==> src/rtl/product_accum.sv <==
// Unsigned product accumulator: sums a burst of products and holds the total for a consumer.
// Optional build macro ACC_SAT_EN: saturate the accumulator on overflow instead of wrapping.
module product_accum #(
  parameter int PW = 16,
  parameter int AW = 24,
  parameter int CW = 8
) (
  input  logic          clk,
  input  logic          rst,
  input  logic          clr,
  input  logic          in_valid,
  output logic          in_ready,
  input  logic [PW-1:0] in_prod,
  input  logic          in_last,
  output logic          out_valid,
  input  logic          out_ready,
  output logic [AW-1:0] out_acc,
  output logic [CW-1:0] out_count,
  output logic          out_ovf
);

  localparam logic [0:0] ACC  = 1'b0;
  localparam logic [0:0] HOLD = 1'b1;

  logic [0:0]    state;
  logic [AW-1:0] acc_p1;
  logic [CW-1:0] count_p1;
  logic          ovf_p1;
  logic          vld_p0;
  logic [AW:0]   sum_p0;

  // Returns {carry, next_acc}; the carry drives the sticky overflow flag.
  function automatic logic [AW:0] acc_add(input logic [AW-1:0] a, input logic [PW-1:0] p);
    logic [AW:0] s;
    s = {1'b0, a} + {{(AW+1-PW){1'b0}}, p};
`ifdef ACC_SAT_EN
    if (s[AW]) s[AW-1:0] = {AW{1'b1}};
`else
    s = s;
`endif
    return s;
  endfunction

  function automatic logic [CW-1:0] count_inc(input logic [CW-1:0] c);
    if (&c) return c;
    return c + {{(CW-1){1'b0}}, 1'b1};
  endfunction

  assign in_ready  = (state == ACC)  & ~rst & ~clr;
  assign out_valid = (state == HOLD) & ~rst & ~clr;
  assign vld_p0    = in_valid & in_ready;
  assign sum_p0    = acc_add(acc_p1, in_prod);

  // p0 -> p1: accepted beat folded into the running registers
  always_ff @(posedge clk) begin
    if (rst || clr) begin
      state    <= ACC;
      acc_p1   <= '0;
      count_p1 <= '0;
      ovf_p1   <= 1'b0;
    end else begin
      case (state)
        ACC: begin
          if (vld_p0) begin
            acc_p1   <= sum_p0[AW-1:0];
            ovf_p1   <= ovf_p1 | sum_p0[AW];
            count_p1 <= count_inc(count_p1);
            if (in_last) state <= HOLD;
          end
        end
        default: begin
          if (out_ready) begin
            acc_p1   <= '0;
            count_p1 <= '0;
            ovf_p1   <= 1'b0;
            state    <= ACC;
          end
        end
      endcase
    end
  end

  assign out_acc   = acc_p1;
  assign out_count = count_p1;
  assign out_ovf   = ovf_p1;

endmodule

==> config.mk <==
export PLATFORM = asap7
export DESIGN_NAME = product_accum
export DESIGN_NICKNAME = d
export VERILOG_FILES = /design/src/rtl/product_accum.sv
export SDC_FILE = /design/constraint.sdc
export NUM_CORES = 1
export LEC_CHECK = 0
export ABC_AREA = 1
export BUFFER_PORTS_ARGS = -buffer_cell BUFx2_ASAP7_75t_R
export CORE_MARGIN = 2
export CORE_UTILIZATION = 41
export CORNER = WC
export DETAILED_ROUTE_END_ITERATION = 12
export PLACE_DENSITY_LB_ADDON = 0.25
export SKIP_LAST_GASP = 1
export SLEW_MARGIN = 30
export SYNTH_ARGS = -nofsm -noshare
export SYNTH_HDL_FRONTEND = slang
export SYNTH_SLANG_ARGS = --single-unit
==> constraint.sdc <==
# times in ps, capacitances in fF
create_clock -name clk -period 730 [get_ports clk]
set_clock_uncertainty 10 [all_clocks]
set_input_delay 36.5 -clock clk [delete_from_list [all_inputs] [get_ports clk]]
set_output_delay 36.5 -clock clk [all_outputs]
set_load 0.5 [all_outputs]
==> results.sh, run 1 <==
export IMPL_outcome="finished clean"
export IMPL_fin_area_sq_um=54.65
export IMPL_tns_ps=0
export IMPL_cts_resized=0
export IMPL_dr_total_vias=3449
export IMPL_ys_seq_area_share_pct=20.92
export IMPL_first_iter_violations=82
export IMPL_worst_path_max_fanout=17
export IMPL_hpwl_um=811.2
export IMPL_finish_net_count=520
export IMPL_port_buffers=56
export IMPL_drt_pass1_iter_count=2
export IMPL_yosys_area_top_type="DFFHQNx1"
export IMPL_place_area_sq_um=53.09
export IMPL_synthDominantCellAreaShare_pct=20.92
export IMPL_fin_crit_sh_pct=73.00
export IMPL_hold_path_depth=3
export IMPL_routedWlPerCell_um=1.677
export IMPL_fin_util_pct=48.54
export IMPL_die_h_um=14.75
export IMPL_synth_cell_types=32
export IMPL_clk_pin_slew_ps=35
export IMPL_route_final_wire_length_um=966
export IMPL_worstPathRequired_ps=801
export IMPL_worstRegToRegCells=9
export IMPL_cap_violations=0
export IMPL_root_buffer="BUFx4"
export IMPL_ant_nets=0
export IMPL_worst_pin_slew_ps=144.9
export IMPL_worstSkewPairLatency_ps=81
export IMPL_min_path_type="in2reg"
export IMPL_design_core_area_sq_um=112.6
export IMPL_setup_viol=0
export IMPL_irDropWorstVdd_uv=929.2
export IMPL_cts_buffers=5
export IMPL_syn_area_per_cell_sq_um=0.1082
export IMPL_cts_setup_buffers=0
export IMPL_grt_remaining_overflow=0
export IMPL_rrSetupSlack_ps=197
export IMPL_die_w_um=14.75
export IMPL_routabilityCongestion=0.5687
export IMPL_async_flop_share_pct=0
export IMPL_syn_area_sq_um=47.39
export IMPL_drc_errors=0
export IMPL_syn_nets=461
export IMPL_synthFlopType="DFFHQNx1"
export IMPL_grt_max_degree=18
export IMPL_wl_m2_um=387
export IMPL_fmax_ghz=1.877
export IMPL_io_pin_count=57
export IMPL_rows=39
export IMPL_cp_end_kind="flop"
export IMPL_slew_viol_final=0
export IMPL_cts_htree_levels=2
export IMPL_min_period_ps=532.9
export IMPL_ys_warnings_count=1
export IMPL_hold_buffers=4
export IMPL_fin_ws_ps=197.1
export IMPL_clock_sinks=34
export IMPL_avgViaCountPerCell=5.988
export IMPL_start_util_pct=42.09
export IMPL_grt_pass1_wl_um=1568
export IMPL_yosys_top_cells_area="DFFHQNx1 (21%), NAND2x1 (13%), AOI21x1 (12%), OAI21x1 (11%), NOR2x1 (7.8%)"
export IMPL_wl_m4_um=84
export IMPL_rsz0062_at_grt="false"
export IMPL_grt_use_total_pct=5.545
export IMPL_cp_arrival_ps=604
export IMPL_cts_buffer_depth=2
export IMPL_whs_ps=6.916
export IMPL_die_area_sq_um=217.6
export IMPL_drive_gt1_share_pct=27.51
export IMPL_cts_tree="done"
export IMPL_synthCells=438
export IMPL_crit_type="reg2reg"
export IMPL_wl_m3_um=459
export IMPL_post_place_ws_ps=201.5
export IMPL_cp_start_kind="flop"
export IMPL_first_global_vias=3355
export IMPL_pwr_density_cell_nw_per_um2=2031
export IMPL_finalHoldViolations=0
export IMPL_p_leak_nw=682.5
export IMPL_ys_ff_latch=34
export IMPL_area_growth_synth_to_final_pct=15.32
export IMPL_diodes=0
export IMPL_slew_headroom_pct=54.73
[state kept, by name, summed over array words and instances, names as in the netlist]
register   cells
out_count      8
state          1
out_acc       24
out_ovf        1
[through the flow]
step / total power, mW / std cells
finish: 0.1110 / 576
global route: 0.1141 / 576
CTS: 0.1115 / 576
detailed placement: 0.06892 / 564
global placement: 0.06879 / 564
floorplan: 0.06425 / 438
[synthesized netlist by cell type, types with 3 or more instances]
cell type,instances
BUFx2,9
AOI21x1,47
INVx1,82
DFFHQNx1,34
AND2x2,21
NOR2x1,42
AO21x1,17
OR2x2,5
OA21x2,7
OR3x1,3
NOR3x1,3
NAND2x1,70
AOI22x1,4
OAI21x1,43
XNOR2x2,10
AND3x1,7
XOR2x2,14
[area by class of cell]
type                    count  area, sq um
clock buffers               8        1.268
flip-flops and latches     34        9.914
repair buffers             62        4.520
multi-input cells         309        32.82
fillers                   641        57.94
inverters                  85        3.849
well taps                  78        2.274
[worst paths after layout]
kind,from,end
max,state,out_count[4]
min,in_last,state
max reg2reg,state,out_count[4]
min reg2reg,out_count[2],out_count[2]
[cell usage in the layout (no fill, tap or decap)]
cell,Yosys,final
XNOR2x2,10,10
INVx5,1,1
NAND2x1,70,70
OAI21x1,43,43
BUFx4,0,5
OA21x2,7,7
DFFHQNx1,34,34
OR2x2,5,5
OAI22x1,1,1
AND2x4,1,1
INVx4,1,1
FAx1,1,1
AOI22x1,4,4
BUFx2,9,62
AO21x1,17,17
INVx3,1,1
NOR3x1,3,3
BUFx10,0,1
INVx1,82,82
AO32x1,2,2
AND2x2,21,21
NOR2x2,2,2
AOI211x1,1,1
AND3x1,7,7
NAND3x1,2,2
AND4x1,2,2
MAJx2,1,1
AOI21x1,47,47
BUFx4f,0,1
OR3x1,3,3
NAND2x2,2,2
NOR2x1,42,42
BUFx24,0,1
OA211x2,1,1
XOR2x2,14,14
[cell families (layout without fill, tap and decap cells)]
group / Yosys count / after routing / share of synthesized area [%]
simple gates: 160 / 160 / 30.98
compound gates: 123 / 123 / 29.45
buf+inv: 95 / 155 / 9.815
flops: 34 / 34 / 20.92
xor+xnor: 24 / 24 / 8.123
fa+ha+maj: 2 / 2 / 0.7077
[power breakdown]
part | total [mW] | switching, mW | leakage (nW) | internal [mW]
Combinational | 0.0226 | 0.0133 | 572 | 0.00880
Sequential | 0.0447 | 0.000672 | 85.9 | 0.0439
Clock | 0.0437 | 0.0168 | 24.3 | 0.0268
Total | 0.111 | 0.0307 | 682 | 0.0796
[routing by layer]
metal	up-vias	global-route usage, %	share of wire [%]
M4	32	2.662	8.7
M7	-	0	0
M5	0	1.540	3.5
M6	0	0	0
M3	116	11.04	48
M2	1813	11.73	40
M1	1488	-	-
[worst max-delay path: stages (launching register included)]
cell and delay, ps:
DFFHQNx1 91, INVx1 67, NAND2x1 44, NAND2x2 59, INVx4 56, AOI21x1 71
INVx3 41, NAND2x2 39, AND2x4 39, NOR2x2 12
No activity file was read; power rests on OpenSTA's default activity.
==> run 2: changes to the inputs <==
--- a/config.mk
+++ b/config.mk
@@ -5,7 +5,7 @@
 export SDC_FILE = /design/constraint.sdc
 export NUM_CORES = 1
 export LEC_CHECK = 0
-export ABC_AREA = 1
+export ABC_AREA = 0
 export BUFFER_PORTS_ARGS = -buffer_cell BUFx2_ASAP7_75t_R
 export CORE_MARGIN = 2
 export CORE_UTILIZATION = 41
==> constraint.sdc (replaced) <==
# times in ps, capacitances in fF
create_clock -name clk -period 460 [get_ports clk]
set_clock_uncertainty 10 [all_clocks]
set_input_delay 23 -clock clk [delete_from_list [all_inputs] [get_ports clk]]
set_output_delay 23 -clock clk [all_outputs]
set_load 0.5 [all_outputs]
==> run 2 against run 1 <==
The flow now finishes with violations (negative setup slack). Setup slack worse by 260 ps. Sequential power up 77%. Synthesized cell count fell by 17%. Global-route usage grew 0.83 points. Clock-buffer cell count is 3 lower. Non-clock buffer count rose by 83. Via count increased by 12%. Largest cell class unchanged. Highest routed layer unchanged.
==> results.sh, run 2 <==
export IMPL_fillers=573
export IMPL_cp_start_kind="flop"
export IMPL_area_growth_synth_to_final_pct=30.09
export IMPL_worstRegToRegCells=10
export IMPL_fmax_ghz=1.921
export IMPL_grt_max_degree=22
export IMPL_fin_crit_sh_pct=113.2
export IMPL_fin_cells=579
export IMPL_cts_htree_levels=2
export IMPL_rsz0062_at_grt="true"
export IMPL_root_buffer="BUFx2"
export IMPL_worstSkewPairLatency_ps=84
export IMPL_ys_warnings_count=1
export IMPL_cap_violations=0
export IMPL_first_global_vias=3576
export IMPL_diodes=0
export IMPL_slew_headroom_pct=74.51
export IMPL_cp_startpoint="out_acc[0]"
export IMPL_fin_ws_ps=-60.61
export IMPL_outcome="finished with violations"
export IMPL_grt_remaining_overflow=0
export IMPL_violations="negative setup slack"
export IMPL_io_pin_count=57
export IMPL_cp_arrival_ps=576
export IMPL_r2r_end="out_acc[20]"
export IMPL_final_cell_mix="BUFx2 (141), INVx1 (39), AND2x2 (36)"
export IMPL_yosys_area_top_type="DFFHQNx1"
export IMPL_syn_area_per_cell_sq_um=0.1177
export IMPL_r2r_start="out_acc[0]"
export IMPL_synth_compound_area_share_pct=26.38
export IMPL_cts_tree="done"
export IMPL_worst_pin_slew_ps=81.57
export IMPL_cts_buffer_depth=2
export IMPL_hold_start="in_prod[0]"
export IMPL_synth_fa_ha_area_share_pct=2.314
export IMPL_pwr_density_cell_nw_per_um2=3832
export IMPL_avgViaCountPerCell=6.665
export IMPL_synth_cell_types=39
export IMPL_min_period_ps=520.6
export IMPL_route_final_wire_length_um=1059
export IMPL_syn_nets=387
export IMPL_first_iter_violations=81
export IMPL_drive_gt1_share_pct=59.01
export IMPL_timing_critical_path_to="out_acc[20]"
export IMPL_ys_ff_latch=34
export IMPL_routabilityCongestion=0.5844
export IMPL_layout_commonest_cell="BUFx2"
export IMPL_largest_reg_flops=24
export IMPL_finish_net_count=527
export IMPL_drt_pass1_iter_count=3
export IMPL_fin_util_pct=54.95
export IMPL_syn_area_sq_um=42.84
export IMPL_synthXorXnorAreaFrac_pct=10.59
export IMPL_worst_path_max_fanout=5
export IMPL_die_area_sq_um=202.2
export IMPL_design_core_area_sq_um=101.4
export IMPL_clock_sinks=34
export IMPL_synthDominantCellAreaShare_pct=23.14
export IMPL_wl_m4_um=116
export IMPL_place_area_sq_um=53.17
export IMPL_dr_total_vias=3859
export IMPL_yosys_top_cells_area="DFFHQNx1 (23%), AND2x2 (7.6%), XNOR2x2 (7.5%), OA21x2 (6.0%), OA211x2 (4.6%)"
export IMPL_synth_comb_area_leader="simple AND/OR/NAND/NOR gates"
export IMPL_port_buffers=56
export IMPL_cp_end_kind="flop"
export IMPL_worstPathRequired_ps=515
export IMPL_rrSetupSlack_ps=-61
export IMPL_synthTopCellsByCount="INVx1 (40), AND2x2 (37), DFFHQNx1 (34)"
export IMPL_start_util_pct=42.24
export IMPL_async_flop_share_pct=0
export IMPL_hpwl_um=853.3
export IMPL_setup_viol=18
export IMPL_routedWlPerCell_um=1.829
export IMPL_dp_cells=546
export IMPL_yosys_area_share_simple_pct=29.82
export IMPL_grt_use_total_pct=6.377
export IMPL_grt_pass1_wl_um=1664
export IMPL_die_h_um=14.22
export IMPL_clk_pin_slew_ps=63
export IMPL_wl_m3_um=491
export IMPL_synth_most_common_cell="INVx1"
export IMPL_ant_nets=0
export IMPL_crit_type="reg2reg"
export IMPL_wl_m2_um=405
export IMPL_p_leak_nw=801.3
export IMPL_min_path_type="in2reg"
export IMPL_die_w_um=14.22
export IMPL_slew_viol_final=0
export IMPL_synthCells=364
export IMPL_synthFlopType="DFFHQNx1"
export IMPL_rows=37
export IMPL_irDropWorstVdd_uv=1802
export IMPL_finalHoldViolations=0
export IMPL_ys_seq_area_share_pct=23.14
export IMPL_fin_area_sq_um=55.72
export IMPL_drc_errors=0
export IMPL_cts_buffers=5
[run 2: through the flow]
stage | hold WS (ps) | worst slack [ps] | TNS (ps) | total power, mW
floorplan | 39.52 | -48.10 | -262.1 | 0.1461
global placement | 51.27 | -51.28 | -461.7 | 0.1719
detailed placement | 53.00 | -56.34 | -526.6 | 0.1727
CTS | 5.973 | -60.96 | -619.9 | 0.2142
global route | 4.995 | -79.89 | -893.7 | 0.2215
finish | 9.403 | -60.61 | -555.3 | 0.2136
[run 2: how the worst min path moves through the flow]
stage	endpoint	slack, ps	depth (start not counted)
after global placement	state	51	2
final	out_acc[0]	9	4
after global routing	out_acc[0]	5	4
after floorplan	out_acc[7]	40	2
after CTS	out_acc[0]	6	4
after detailed placement	state	53	2
[run 2: kinds of logic after synthesis]
group | count (synthesis)
buf+inv | 62
flops | 34
fa+ha+maj | 7
xor+xnor | 28
simple gates | 135
compound gates | 98
[run 2: cell type report]
class                           count  area, sq um  share of cell area (%)
Clock buffer                        5       0.3645                  0.6541
Clock inverter                      3       0.2479                  0.4448
Inverter                           50        2.391                   4.291
Multi-Input combinational cell    268        29.83                   53.53
Sequential cell                    34        9.914                   17.79
Tap cell                           74        2.158                   3.872
Timing Repair Buffer              145        10.82                   19.41
[run 2: worst max-delay path, stage by stage, from the launching register on]
cell      delay, ps
DFFHQNx1         97
INVx2            25
NAND2x2          17
FAx1             43
MAJx2            50
MAJx2            35
AO21x2           44
AOI211x1         40
OR5x1            85
XNOR2x1          21
AND2x2           32
[run 2: repair_timing]
action,CTS,global route
pin swaps,17,18
gates resized for setup,4,2
hold buffers,12,0
endpoints found under the setup margin,21,24
gates cloned,0,0
setup buffers,10,5
endpoints found under the hold margin,12,0
[run 2: routing by layer]
| metal | vias up | GRT usage (%) | share of wire [%] |
|---|---|---|---|
| M1 | 1542 | - | - |
| M2 | 2066 | 14.08 | 38 |
| M3 | 217 | 12.60 | 46 |
| M4 | 34 | 2.204 | 11 |
| M5 | 0 | 2.114 | 4.4 |
| M6 | 0 | 0 | 0 |
| M7 | - | 0 | 0 |
[run 2: power by group]
| part | switching (mW) | total (mW) | internal [mW] |
|---|---|---|---|
| Clock | 0.0279 | 0.0394 | 0.0115 |
| Combinational | 0.0423 | 0.0952 | 0.0521 |
| Sequential | 0.00393 | 0.0790 | 0.0750 |
